### src/rtl/vedic_mac_pkg.sv
// Shared types and default widths for the Vedic multiply-accumulate slice.
package vedic_mac_pkg;

  // Default datapath widths
  localparam int unsigned PROD_W = 16;
  localparam int unsigned ACC_W  = 18;
  localparam int unsigned CNT_W  = 4;

  // Accumulator control states
  typedef enum logic [1:0] {
    IDLE  = 2'd0,
    ACCUM = 2'd1,
    HOLD  = 2'd2
  } state_t;

endpackage : vedic_mac_pkg

### src/rtl/vedic_mac_accum_if.sv
// Control, product-input and result-output bundle of the MAC accumulator.
interface vedic_mac_accum_if #(
  parameter int unsigned PROD_W = vedic_mac_pkg::PROD_W,
  parameter int unsigned ACC_W  = vedic_mac_pkg::ACC_W,
  parameter int unsigned CNT_W  = vedic_mac_pkg::CNT_W
) ();

  // Run control
  logic              start;
  logic [CNT_W-1:0]  n_terms;
  logic              busy;

  // Product stream from the multiplier
  logic              prod_valid;
  logic [PROD_W-1:0] prod;
  logic              prod_ready;

  // Result towards the consumer
  logic [ACC_W-1:0]  acc_out;
  logic              acc_valid;
  logic              acc_ready;
  logic              ovf;

  // Driver of commands/products and sink of results
  modport master (
    output start, n_terms, prod_valid, prod, acc_ready,
    input  busy, prod_ready, acc_out, acc_valid, ovf
  );

  // The accumulator itself
  modport slave (
    input  start, n_terms, prod_valid, prod, acc_ready,
    output busy, prod_ready, acc_out, acc_valid, ovf
  );

endinterface : vedic_mac_accum_if

### src/rtl/vedic_sat_add.sv
// Combinational saturating adder: ACC_W accumulator plus zero-extended product.
module vedic_sat_add #(
  parameter int unsigned ACC_W  = vedic_mac_pkg::ACC_W,
  parameter int unsigned PROD_W = vedic_mac_pkg::PROD_W
) (
  input  logic [ACC_W-1:0]  a,
  input  logic [PROD_W-1:0] b,
  output logic [ACC_W-1:0]  sum,
  output logic              sat_flag
);

  localparam int unsigned WIDE_W = ACC_W + 1;

  logic [WIDE_W-1:0] wide_sum;

  // One extra bit catches the carry-out; on carry the result pins to all ones
  always_comb begin
    wide_sum = WIDE_W'(a) + WIDE_W'(b);
    sat_flag = wide_sum[ACC_W];
    sum      = sat_flag ? {ACC_W{1'b1}} : wide_sum[ACC_W-1:0];
  end

endmodule : vedic_sat_add

### src/rtl/vedic_mac_accum.sv
// Accumulates a programmed number of unsigned products into a saturating sum
// and holds the result until the consumer accepts it.
module vedic_mac_accum #(
  parameter int unsigned PROD_W = vedic_mac_pkg::PROD_W,
  parameter int unsigned ACC_W  = vedic_mac_pkg::ACC_W,
  parameter int unsigned CNT_W  = vedic_mac_pkg::CNT_W
) (
  input logic               clk,
  input logic               rst_n,
  vedic_mac_accum_if.slave  bus
);

  import vedic_mac_pkg::*;

  state_t             state_q, state_nxt;
  logic [ACC_W-1:0]   acc_q, acc_nxt;
  logic               ovf_q, ovf_nxt;
  logic [CNT_W-1:0]   count_q, count_nxt;

  // Handshake/status flops are loaded from the next state so they line up
  // exactly with the state they describe, without any input-to-output path.
  logic               prod_ready_q;
  logic               acc_valid_q;
  logic               busy_q;

  logic [ACC_W-1:0]   add_sum;
  logic               add_sat;
  logic               xfer;

  // Saturating add of the incoming product onto the running sum
  vedic_sat_add #(
    .ACC_W  (ACC_W),
    .PROD_W (PROD_W)
  ) u_sat_add (
    .a        (acc_q),
    .b        (bus.prod),
    .sum      (add_sum),
    .sat_flag (add_sat)
  );

  // A product moves only while accumulating; prod_ready is a pure state decode
  assign xfer = (state_q == ACCUM) && bus.prod_valid;

  // Next-state, accumulator, overflow and term-count logic
  always_comb begin
    state_nxt = state_q;
    acc_nxt   = acc_q;
    ovf_nxt   = ovf_q;
    count_nxt = count_q;

    unique case (state_q)
      IDLE: begin
        if (bus.start) begin
          acc_nxt = '0;
          ovf_nxt = 1'b0;
          if (bus.n_terms != '0) begin
            count_nxt = bus.n_terms;
            state_nxt = ACCUM;
          end else begin
            state_nxt = HOLD;
          end
        end
      end

      ACCUM: begin
        if (xfer) begin
          acc_nxt   = add_sum;
          ovf_nxt   = ovf_q | add_sat;
          count_nxt = count_q - CNT_W'(1);
          if (count_q == CNT_W'(1)) begin
            state_nxt = HOLD;
          end
        end
      end

      HOLD: begin
        if (bus.acc_ready) begin
          state_nxt = IDLE;
        end
      end

      default: begin
        state_nxt = IDLE;
      end
    endcase
  end

  // State, datapath and status registers
  always_ff @(posedge clk or negedge rst_n) begin
    if (!rst_n) begin
      state_q      <= IDLE;
      acc_q        <= '0;
      ovf_q        <= 1'b0;
      count_q      <= '0;
      prod_ready_q <= 1'b0;
      acc_valid_q  <= 1'b0;
      busy_q       <= 1'b0;
    end else begin
      state_q      <= state_nxt;
      acc_q        <= acc_nxt;
      ovf_q        <= ovf_nxt;
      count_q      <= count_nxt;
      prod_ready_q <= (state_nxt == ACCUM);
      acc_valid_q  <= (state_nxt == HOLD);
      busy_q       <= (state_nxt != IDLE);
    end
  end

  assign bus.prod_ready = prod_ready_q;
  assign bus.acc_valid  = acc_valid_q;
  assign bus.busy       = busy_q;
  assign bus.acc_out    = acc_q;
  assign bus.ovf        = ovf_q;

endmodule : vedic_mac_accum

### src/flat_wrapper.sv
// flat-port wrapper written by rule: the top's interface ports become plain ports
module vedic_mac_accum_flat import vedic_mac_pkg::*;
#(
  parameter int unsigned PROD_W = vedic_mac_pkg::PROD_W,
  parameter int unsigned ACC_W  = vedic_mac_pkg::ACC_W,
  parameter int unsigned CNT_W  = vedic_mac_pkg::CNT_W
)
  (clk, rst_n, bus_start, bus_n_terms, bus_prod_valid, bus_prod, bus_acc_ready, bus_busy, bus_prod_ready, bus_acc_out, bus_acc_valid, bus_ovf);
  vedic_mac_accum_if #(.PROD_W(PROD_W), .ACC_W(ACC_W), .CNT_W(CNT_W)) bus_i ();
  input logic clk;
  input logic rst_n;
  input wire logic [$bits(bus_i.start)-1:0] bus_start;
  input wire logic [$bits(bus_i.n_terms)-1:0] bus_n_terms;
  input wire logic [$bits(bus_i.prod_valid)-1:0] bus_prod_valid;
  input wire logic [$bits(bus_i.prod)-1:0] bus_prod;
  input wire logic [$bits(bus_i.acc_ready)-1:0] bus_acc_ready;
  output wire logic [$bits(bus_i.busy)-1:0] bus_busy;
  output wire logic [$bits(bus_i.prod_ready)-1:0] bus_prod_ready;
  output wire logic [$bits(bus_i.acc_out)-1:0] bus_acc_out;
  output wire logic [$bits(bus_i.acc_valid)-1:0] bus_acc_valid;
  output wire logic [$bits(bus_i.ovf)-1:0] bus_ovf;
  assign bus_i.start = bus_start;
  assign bus_i.n_terms = bus_n_terms;
  assign bus_i.prod_valid = bus_prod_valid;
  assign bus_i.prod = bus_prod;
  assign bus_i.acc_ready = bus_acc_ready;
  assign bus_busy = bus_i.busy;
  assign bus_prod_ready = bus_i.prod_ready;
  assign bus_acc_out = bus_i.acc_out;
  assign bus_acc_valid = bus_i.acc_valid;
  assign bus_ovf = bus_i.ovf;
  vedic_mac_accum #(.PROD_W(PROD_W), .ACC_W(ACC_W), .CNT_W(CNT_W)) u_core (.clk(clk), .rst_n(rst_n), .bus(bus_i));
endmodule
### config.mk
export PLATFORM = ihp-sg13g2
export DESIGN_NAME = vedic_mac_accum_flat
export DESIGN_NICKNAME = d
export VERILOG_FILES = /design/src/rtl/vedic_mac_pkg.sv /design/src/rtl/vedic_mac_accum_if.sv /design/src/rtl/vedic_sat_add.sv /design/src/rtl/vedic_mac_accum.sv /design/src/flat_wrapper.sv
export SDC_FILE = /design/constraint.sdc
export NUM_CORES = 1
export LEC_CHECK = 0
export BUFFER_PORTS_ARGS = -buffer_cell sg13g2_buf_2
export CAP_MARGIN = 30
export CORE_MARGIN = 17
export CORE_UTILIZATION = 30
export CTS_CLUSTER_DIAMETER = 120
export DETAILED_ROUTE_END_ITERATION = 8
export PLACE_DENSITY_LB_ADDON = 0.05
export SKIP_LAST_GASP = 1
export SLEW_MARGIN = 25
export SYNTH_ARGS = -nofsm -noshare
export SYNTH_HDL_FRONTEND = slang
export SYNTH_SLANG_ARGS = --single-unit
### constraint.sdc
create_clock -name clk -period 2.1 [get_ports clk]
set_clock_uncertainty 0.1 [all_clocks]
set_input_delay 0.315 -clock clk [delete_from_list [all_inputs] [get_ports clk]]
set_output_delay 0.315 -clock clk [all_outputs]
set_load 0.02 [all_outputs]
### Word level (Yosys, flattened, before mapping)

Cells that the tools add are included.

* bits of input ports: 25
* output and inout port bits: 22
* logic and storage cells: 42
* register bits: 28

* equal/unequal tests: 8
* add/sub/neg operators: 2
* bitwise gates (word level): 1
* reduce and logical (&&, ||, !) cells: 7
* muxes and demuxes: 17

Operators with widths (number)
* 18-bit two-way mux: 3
* 18-bit case mux with 2 select lines: 1
* 18-bit by 16-bit adder with 19-bit output: 1
* 4-bit two-way mux: 3
* 2-bit two-way mux: 5
* 4-bit case mux with 2 select lines: 1
* 2-bit case mux with 3 select lines: 1
* 2-bit by 1-bit equality test with 1-bit output (second input constant): 2
* 2-bit equality test (second input constant): 2
* 4-bit by 1-bit equality test with 1-bit output (second input constant): 1
* 2-bit by 1-bit inequality test with 1-bit output (second input constant): 2
* 4-bit AND reduction: 1
* 2-bit nonzero test: 2
* 4-bit nonzero test: 1
* 4-bit by 1-bit subtractor with 4-bit output (second input constant): 1
* 3-bit AND reduction: 1
* 2-bit zero test: 1
* 1-bit two-way mux: 2
* 2-bit inequality test (second input constant): 1
* 1-bit case mux with 2 select lines: 1
* 1-bit logical AND: 1
* 1-bit bitwise OR: 1

### Longest topological paths before layout

Gate-level depths: netlist of the first run.

* depth in word-level cells: 5
* mapped depth: 10
* mapped depth without buffers: 9

### By module

Synthesis of the first run repeated with hierarchy kept, for this count alone.

* cell total of the unflattened synthesis: 299
* area, all modules: 3960.7 um2

By module, submodules not included
* vedic_mac_accum: area an instance 2231.7 um2, times used 1, cells an instance 134
* vedic_sat_add: area an instance 1729.0 um2, times used 1, cells an instance 165

### Least setup slack after synthesis of the first run

OpenSTA, ideal clock, no wires.

* path kind: in2reg
* start point: in bus_prod[6]
* end point: reg u_core.acc_q[7] (netlist: u_core.bus.acc_out[7])
* arrival: 1.429 ns
* cell stages on the path: 10
* path slack: 0.452 ns
* buffers on the path: 1
* cells stage by stage: or2_1 -> nand4_1 -> nand4_1 -> a221oi_1 -> a21oi_2 -> o21ai_1 -> a21o_1 -> buf_8 -> o21ai_1 -> a21o_1

* word-level cells in the longest chain between the ends: 4

Ends and longest elaborated chain
* from (decl): RTL line flat_wrapper.sv:15 `input wire logic [$bits(bus_i.prod)-1:0] bus_prod;`
* 18-bit by 16-bit adder with 19-bit output: RTL line vedic_sat_add.sv:18 `wide_sum = WIDE_W'(a) + WIDE_W'(b);`
* 18-bit two-way mux: RTL line vedic_sat_add.sv:20 `sum = sat_flag ? {ACC_W{1'b1}} : wide_sum[ACC_W-1:0];`
* 18-bit two-way mux: RTL line vedic_mac_accum.sv:66 `if (xfer) begin`
* 18-bit case mux with 2 select lines: RTL line vedic_mac_accum.sv:51 `unique case (state_q)`
* to (signal assigned): RTL line vedic_mac_accum.sv:100 `acc_q <= acc_nxt;`
* to (decl): RTL line vedic_mac_accum.sv:16 `logic [ACC_W-1:0] acc_q, acc_nxt;`

Every way passes these cells. The select of a mux whose other input is x is not followed.
A chain may end at the register's enable or synchronous reset.

### Final worst setup path of the first run

* start point: reg u_core.acc_q[6] (netlist: u_core.bus.acc_out[6])
* end point: reg u_core.acc_q[0] (netlist: u_core.bus.acc_out[0])

* word-level cells in the longest chain between the ends: 4

Ends and longest elaborated chain (RTL line)
* 18-bit by 16-bit adder with 19-bit output: vedic_sat_add.sv:18
* 18-bit two-way mux: vedic_sat_add.sv:20
* 18-bit two-way mux: vedic_mac_accum.sv:66
* 18-bit case mux with 2 select lines: vedic_mac_accum.sv:51

Every way passes these cells. The select of a mux whose other input is x is not followed.

==> results of run 1 <==
[cell families (layout without fill, tap and decap cells)]
group           count (synthesis)  after routing  share of synthesized area
mux                             1              1                    0.00529
compound gates                 77             77                      0.231
buf+inv                        16             76                     0.0408
xor+xnor                       18             18                     0.0762
simple gates                  111            111                      0.275
flops                          26             26                      0.372
[report_power, final]
group          internal [mW]  total, mW  switching, mW
Combinational          0.450       1.06          0.614
Sequential             0.963       1.13          0.166
Clock                 0.0910      0.199          0.107
Total                   1.50       2.39          0.887
[cell type report]
class / instances / share of cell area
Multi-Input combinational cell: 207 / 0.511
Sequential cell: 26 / 0.323
Timing Repair Buffer: 60 / 0.132
Clock buffer: 5 / 0.0184
Inverter: 9 / 0.0124
Clock inverter: 2 / 0.00276
[flip-flops by register name (all words and copies together) (netlist names)]
register / flops
u_core.bus.acc_valid: 1
u_core.bus.prod_ready: 1
u_core.bus.acc_out: 18
u_core.bus.busy: 1
u_core.count_q: 4
u_core.bus.ovf: 1
[cells in the mapped netlist, types with 3 or more instances]
| master | instances |
|---|---|
| nand2_1 | 33 |
| dfrbpq_1 | 26 |
| o21ai_1 | 26 |
| a21oi_1 | 23 |
| nor2_1 | 21 |
| nand3_1 | 16 |
| a21o_1 | 11 |
| a22oi_1 | 11 |
| inv_1 | 9 |
| xnor2_1 | 9 |
| xor2_1 | 9 |
| and2_1 | 7 |
| nand4_1 | 7 |
| or2_1 | 7 |
| nand2b_1 | 5 |
| buf_1 | 4 |
| nor2b_1 | 4 |
| nor3_1 | 4 |
| a21oi_2 | 3 |
| a221oi_1 | 3 |
| or3_1 | 3 |
[per-layer routing]
| layer | wire (µm) | vias up | track usage |
|---|---|---|---|
| Metal1 | - | 1018 | - |
| Metal2 | 4090 | 796 | 0.124 |
| Metal3 | 3400 | 2 | 0.0879 |
| Metal4 | 2 | 0 | 0 |
| Metal5 | 0 | - | 0 |
[worst register-to-register path, stage delays in order, from the launching register on]
cell and delay [ns]:
dfrbpq_1 0.24, or2_1 0.15, nand4_1 0.06, nand4_1 0.15, a221oi_1 0.31, a21oi_2 0.08
o21ai_1 0.13, a21o_1 0.25, buf_1 0.18, nand2_1 0.07
[cell usage in the layout (no fill, tap or decap), types with 7 or more instances in the layout]
master	Yosys	final
buf_2	0	47
nand2_1	33	33
o21ai_1	26	26
dfrbpq_1	26	26
a21oi_1	23	23
nor2_1	21	21
nand3_1	16	16
buf_1	4	13
inv_1	9	11
a22oi_1	11	11
a21o_1	11	11
xor2_1	9	9
xnor2_1	9	9
and2_1	7	7
nand4_1	7	7
or2_1	7	7
[worst paths after layout]
| kind | from | to | slack [ns] | depth (start not counted) |
|---|---|---|---|---|
| min reg2reg | u_core.count_q[3]$_DFFE_PN0P_ | u_core.count_q[3]$_DFFE_PN0P_ | 0.20 | 2 |
| min | bus_n_terms[0] | u_core.count_q[0]$_DFFE_PN0P_ | 0.19 | 3 |
| max | u_core.bus.acc_out[6]$_DFFE_PN0P_ | u_core.bus.acc_out[0]$_DFFE_PN0P_ | 0.26 | 9 |
| max in group asynchronous | rst_n | u_core.bus.acc_out[15]$_DFFE_PN0P_ | 1.33 | 2 |
| min in group asynchronous | rst_n | u_core.count_q[3]$_DFFE_PN0P_ | 0.25 | 1 |
| max reg2reg | u_core.bus.acc_out[6]$_DFFE_PN0P_ | u_core.bus.acc_out[0]$_DFFE_PN0P_ | 0.26 | 9 |
[through the flow]
stage / util / instances / power [mW]
finish: 0.362 / 309 / 2.39
global route: 0.362 / 309 / 2.58
CTS: 0.362 / 309 / 2.42
detailed placement: 0.355 / 302 / 2.21
global placement: 0.355 / 302 / 2.22
floorplan: - / 249 / 1.85
==> out/metrics.cfg, run 1 <==
[global_route]
grt_pass1_wl_um=11700
grt_max_degree=9
grt_pass1_vias=1956
grt_remaining_overflow=0
antenna_found_initial=0
track_usage=0.0520

[synth]
syn_nets=274
ys_ff_latch=26
yosys_most_used_dff=dfrbpq_1
synth_area_mm2=0.00343
synth.area.top_cells=dfrbpq_1, nand2_1, o21ai_1
yosys.cell_types.count=28
syn_inst=249
ys_seq_area_frac=0.372
synth_largest_area_cell=dfrbpq_1
syn_area_per_cell_um2=13.8
ys_warn_count=1
netlist.area_leader.share=0.372

[die]
n_tap_cell=0
fp-row-count=27
die_w_um=141
io_pins=47
dieArea_mm2=0.0198
die_y_um=141
initial_utilization=0.315
fp.coreArea_mm2=0.0109

[sta]
fmax_ghz=0.544
rsz0062_at_grt=false
slew_headroom=0.873
hold_ws_ns=0.194
drv_fanout=0
fin_crit_sh=0.875
fin_tns_setup_ns=0
final-setup-viol-count=0
drv_slew=0
hold_viol=0
tightest_slew_ns=0.319
fin_crit_ns=1.84
setup_slack_ns=0.262

[cts]
cts_inserted_buffers=5
clk_pin_slew_worst_paths_ns=0.05
cts_tree=built
cts_setup_buffers=0
cts.htree.levels=2
clkLatencyLatePin_ns=0.19
hold_buffers=0
cts-root-buf=buf_4
cts_resized=0
clock-sinks=26
clock_path_buffers=2

[cells_and_area]
final_net_count=334
drive_gt1_frac=0.181
syn_to_final_growth_pct=15.0
regArea_mm2=0.00127
antenna_cells=0
multi_input_area_mm2=0.00201
fin_area_mm2=0.00394
final.fill_count=755

[place]
portBuffers=46
dpl-instance-area_mm2=0.00386
hpwl_um=5970
place_congestion=0.475
dp_slack_ns=0.0892

[drt]
routed_via_density=5.88
drt_iter0_drc=67
antenna_left=0
drt-wirelength-per-cell_um=24.2
post-route-drc-count=0
via_count=1816
drt-total-wl_um=7490
dr.pass1.iters=4

[critical_path]
critPathMaxFanout=8
cp.buffers_inverters=1
crit_chain=or2_1, nand4_1, nand4_1, a221oi_1, a21oi_2, o21ai_1, a21o_1, buf_1, nand2_1
worstPathArrival_ns=1.82
cp_common_cell=nand4_1
crit_type=reg -> reg
critPathCaptureType=register
slowest_delay_ns=0.31
cpLargestDelayFamily=compound AO/OA/AOI/OAI gates
cp_slowest_cell=a221oi_1
crit_required_ns=2.08
startpoint_type=register

[power]
powerDensity_mw_per_mm2=607
leakage_nw=442
peakVddDrop_mv=10.5

[job]
drv_cap=0

[status]
status=complete, no violations

[worst_hold_path]
min_path_type=in -> reg

No activity file was read; power rests on OpenSTA's default activity.
==> run 2: changes to the inputs <==
CTS_BUF_LIST = sg13g2_buf_8   (was unset)
==> run 2 against run 1 <==
Global-route usage grew 0.087 points; sequential share of layout area shrank 0.37 points; combinational power barely moved; final area increased by 1.2%; total power grew 4.6%; critical path depth is the same; flip-flop and latch count is the same; clock-buffer cell count did not move; hold slack gained 0.0024 ns; core utilization increased by 0.42 points; via count increased by 0.99%; final cell count unchanged; largest power group unchanged; highest routed layer unchanged.
==> out/metrics.cfg, run 2 (synthesis results as in run 1) <==
[status]
status=complete, no violations

[global_route]
grt_remaining_overflow=0
antenna_found_initial=0
track_usage=0.0528
grt_pass1_wl_um=11800
grt_max_degree=9
grt_pass1_vias=1959

[cells_and_area]
final_net_count=334
antenna_cells=0
final_common_cell=buf_2
largest_register_ffs=18
syn_to_final_growth_pct=16.3
final.fill_count=751
drive_gt1_frac=0.181
regArea_mm2=0.00127
final_cell_mix=buf_2, nand2_1, o21ai_1, dfrbpq_1, a21oi_1
multi_input_area_mm2=0.00201

[critical_path]
crit_required_ns=2.03
critPathCaptureType=register
cpLargestDelayFamily=compound AO/OA/AOI/OAI gates
startpoint_type=register
critPathMaxFanout=8
crit_type=reg -> reg
cp.buffers_inverters=1
crit_chain=a21oi_2, a221oi_1, a21o_1, a221oi_1, a21oi_2, o21ai_1, a21o_1, buf_1, nand2_1
cp_slowest_cell=a221oi_1
slowest_delay_ns=0.26
worstPathArrival_ns=1.76

[sta]
final-setup-viol-count=0
fin_crit_sh=0.874
hold_viol=0
fmax_ghz=0.545
fin_crit_ns=1.83
tightest_slew_ns=0.316
rsz0062_at_grt=false
fin_tns_setup_ns=0
slew_headroom=0.874
drv_fanout=0
drv_slew=0
hold_ws_ns=0.196

[drt]
drt-wirelength-per-cell_um=24.3
routed_via_density=5.94
drt-total-wl_um=7510
via_count=1834
antenna_left=0
post-route-drc-count=0
dr.pass1.iters=4
drt_iter0_drc=70

[worst_hold_path]
min_path_type=reg -> reg

[die]
n_tap_cell=0
io_pins=47
die_y_um=141
die_w_um=141
dieArea_mm2=0.0198
initial_utilization=0.315
fp-row-count=27
fp.coreArea_mm2=0.0109

[cts]
cts.htree.levels=2
clkLatencyLatePin_ns=0.15
cts_setup_buffers=0
cts_tree=built
clock_path_buffers=2
hold_buffers=0
cts_inserted_buffers=5
clock-sinks=26
cts-root-buf=buf_8
clk_pin_slew_worst_paths_ns=0.03
cts_resized=0

[power]
clkPwrFrac=0.123
powerDensity_mw_per_mm2=628
p_comb_frac=0.425
peakVddDrop_mv=10.5
swShare=0.362
leakage_nw=441
p_seq_frac=0.453
p_int_mw=1.60
p_switching_mw=0.906

[job]
drv_cap=0

[place]
place_congestion=0.475
portBuffers=46
hpwl_um=5970

-- run 2: changes by cell type in the layout (fill, tap and decap cells not counted) --
cell	delta
buf_8	+5
buf_4	-5
-- run 2: power groups by stage --
stage | combinational [mW] | sequential (mW) | clock, mW
2_1_floorplan | 0.665 | 1.19 | 0
3_3_place_gp | 1.08 | 1.14 | 0
3_5_place_dp | 1.07 | 1.14 | 0
4_1_cts | 1.08 | 1.13 | 0.314
5_1_grt | 1.19 | 1.16 | 0.335
6_report | 1.06 | 1.13 | 0.307
-- run 2: final cells by class --
| type | instances | area share |
|---|---|---|
| Multi-Input combinational cell | 207 | 0.505 |
| Clock buffer | 5 | 0.0296 |
| Sequential cell | 26 | 0.320 |
| Inverter | 9 | 0.0123 |
| Timing Repair Buffer | 60 | 0.131 |
| Clock inverter | 2 | 0.00273 |
-- run 2: path summary, 6_finish.rpt --
path	start	end	slack [ns]	cells past startpoint
max	u_core.bus.acc_out[0]$_DFFE_PN0P_	u_core.bus.acc_out[0]$_DFFE_PN0P_	0.27	9
min	u_core.count_q[3]$_DFFE_PN0P_	u_core.count_q[3]$_DFFE_PN0P_	0.20	2
max reg2reg	u_core.bus.acc_out[0]$_DFFE_PN0P_	u_core.bus.acc_out[0]$_DFFE_PN0P_	0.27	9
min reg2reg	u_core.count_q[3]$_DFFE_PN0P_	u_core.count_q[3]$_DFFE_PN0P_	0.20	2
max in group asynchronous	rst_n	u_core.bus.acc_out[15]$_DFFE_PN0P_	1.28	2
min in group asynchronous	rst_n	u_core.count_q[3]$_DFFE_PN0P_	0.30	1
-- run 2: metrics by stage --
step | cells | area (µm²) | utilization | power, mW | setup WS [ns]
3_3_place_gp | 302 | 3860 | 0.355 | 2.22 | 0.131
4_1_cts | 309 | 3990 | 0.367 | 2.52 | 0.247
2_1_floorplan | 249 | 3430 | - | 1.85 | 0.452
5_1_grt | 309 | 3990 | 0.367 | 2.69 | 0.0910
3_5_place_dp | 302 | 3860 | 0.355 | 2.21 | 0.0892
6_report | 309 | 3990 | 0.367 | 2.50 | 0.266
-- run 2: worst reg2reg max path: cells and delay by family (launching register included) --
| family | cells | stage delay, ns |
|---|---|---|
| AOI/OAI and AO/OA | 7 | 1.13 |
| DFF | 1 | 0.23 |
| buffers and inverters | 1 | 0.18 |
| and+or+nand+nor | 1 | 0.07 |
-- run 2: layer usage --
metal   GRT usage  part of all wire  wire length [µm]  vias up
Metal5          0                 0                 0        -
Metal4          0            0.0021                16        0
Metal3     0.0892              0.46              3430        6
Metal2      0.126              0.54              4070      808
Metal1          -                 -                 -     1020
==> run 3: changes to the inputs <==
CORE_UTILIZATION = 55   (was 30)
==> run 3 against run 2 <==
Clock-buffer cell count is the same; flip-flop and latch count is the same; sequential share of layout area is essentially flat; routed wire length shrank 11%; sequential power is essentially flat; via count grew 2.7%; fmax grew 1.2%; critical path depth grew 1; worst setup slack gained 0.021 ns; non-clock buffer count is the same; die area shrank 36%; global-route usage grew 2.2 points; largest cell class unchanged; largest power group unchanged.
==> out/metrics.cfg, run 3 (synthesis results as in run 1) <==
[drt]
via_count=1883
drt-metal2-wl_um=3730
dr.pass1.iters=4
route.metal3.wl_um=2800
drt_iter0_drc=107
post-route-drc-count=0
wl_metal4_um=175
drt-total-wl_um=6710
antenna_left=0
drt-wirelength-per-cell_um=21.7
routed_via_density=6.09

[job]
drv_cap=0

[cts]
hold_buffers=0
cts_tree=built
clkLatencyLatePin_ns=0.14
clock-sinks=26
clock_path_buffers=2
cts_setup_buffers=0
cts.htree.levels=2
cts_inserted_buffers=5
cts-root-buf=buf_8
clk_pin_slew_worst_paths_ns=0.03
cts_resized=0

[critical_path]
cp.buffers_inverters=2
crit_type=in -> reg
path_depth=10
critPathMaxFanout=8
r2r_cells=9
startpoint=bus_prod[6]
r2r_setup_slack_ns=0.29
cp_slowest_cell=a221oi_1
cp_common_cell=nand4_1
cpLargestDelayFamily=compound AO/OA/AOI/OAI gates
worstPathArrival_ns=1.72
worstReg2RegStart=u_core.bus.acc_out[6]$_DFFE_PN0P_
r2r_end=u_core.bus.acc_out[14]$_DFFE_PN0P_
crit_chain=buf_2, or2_1, nand4_1, nand4_1, a221oi_1, a21oi_2, o21ai_1, a21o_1, buf_1, nand4_1
critPathCapture=u_core.bus.acc_out[14]$_DFFE_PN0P_
crit_required_ns=2.01
critPathCaptureType=register
slowest_delay_ns=0.30
startpoint_type=primary input

[sta]
rsz0062_at_grt=false
hold_viol=0
drv_slew=0
final-setup-viol-count=0
slew_headroom=0.867
drv_fanout=0
fin_crit_ns=1.81
tightest_slew_ns=0.333
fmax_ghz=0.551
fin_tns_setup_ns=0
fin_crit_sh=0.864

[die]
die_w_um=113
fp-row-count=20
n_tap_cell=0
fp.coreArea_mm2=0.00591
die_y_um=113
initial_utilization=0.579
dieArea_mm2=0.0128
io_pins=47

[cells_and_area]
largest_register_ffs=18
final_core_util=0.674
final_cell_mix=buf_2, nand2_1, o21ai_1, dfrbpq_1, a21oi_1
drive_gt1_frac=0.178
final_cells=309
final_common_cell=buf_2
final_net_count=334
syn_to_final_growth_pct=16.3
antenna_cells=0

[place]
dp.cells=302
place_congestion=0.498
hpwl_um=5390
portBuffers=46

[global_route]
antenna_found_initial=0
grt_max_degree=9
grt_pass1_wl_um=10800
track_usage=0.0744
grt_remaining_overflow=0
grt_pass1_vias=1866

[power]
leakage_nw=139
powerDensity_mw_per_mm2=623
peakVddDrop_mv=7.49

[worst_hold_path]
hold_start=u_core.count_q[3]$_DFFE_PN0P_
min_path_type=reg -> reg

[status]
status=complete, no violations

## run 3: per-stage QoR
stage	hold slack [ns]	area [µm²]	setup slack [ns]	power, mW
2_1_floorplan	0.170	3430	0.452	1.85
3_3_place_gp	0.185	3860	0.153	2.17
3_5_place_dp	0.185	3860	0.135	2.20
4_1_cts	0.194	3980	0.282	2.50
5_1_grt	0.212	3980	0.133	2.66
6_report	0.193	3980	0.287	2.48
## run 3: layout make-up
type / count / area, µm²
clock inverter: 2 / 10.9
inverter: 9 / 49.0
sequential: 26 / 1270
fill: 325 / 1930
timing repair buffer: 60 / 519
clock buffer: 5 / 118
multi-input combinational: 207 / 2010
## run 3: layer usage
| metal | track usage | vias up | part of all wire |
|---|---|---|---|
| Metal5 | 0 | - | 0 |
| Metal4 | 0 | 0 | 0.026 |
| Metal1 | - | 1021 | - |
| Metal3 | 0.111 | 43 | 0.42 |
| Metal2 | 0.197 | 819 | 0.56 |
## run 3: worst min path at each step
stage | endpoint | slack [ns] | depth (start not counted)
2_1_floorplan | u_core.count_q[3]$_DFFE_PN0P_ | 0.17 | 2
4_1_cts | u_core.count_q[3]$_DFFE_PN0P_ | 0.19 | 2
5_1_grt | u_core.count_q[3]$_DFFE_PN0P_ | 0.21 | 2
3_5_place_dp | u_core.count_q[3]$_DFFE_PN0P_ | 0.19 | 2
3_3_place_gp | u_core.bus.ovf$_DFFE_PN0P_ | 0.19 | 2
6_report | u_core.count_q[3]$_DFFE_PN0P_ | 0.19 | 2
## run 3: where the power goes
| group | switching, mW | internal (mW) |
|---|---|---|
| logic | 0.612 | 0.449 |
| registers | 0.162 | 0.966 |
| clock network | 0.115 | 0.179 |
| total | 0.889 | 1.59 |
## run 3: worst min-delay path, cell delays in order (launching register included)
cell	delay, ns
dfrbpq_1	0.17
o21ai_1	0.04
o21ai_1	0.04
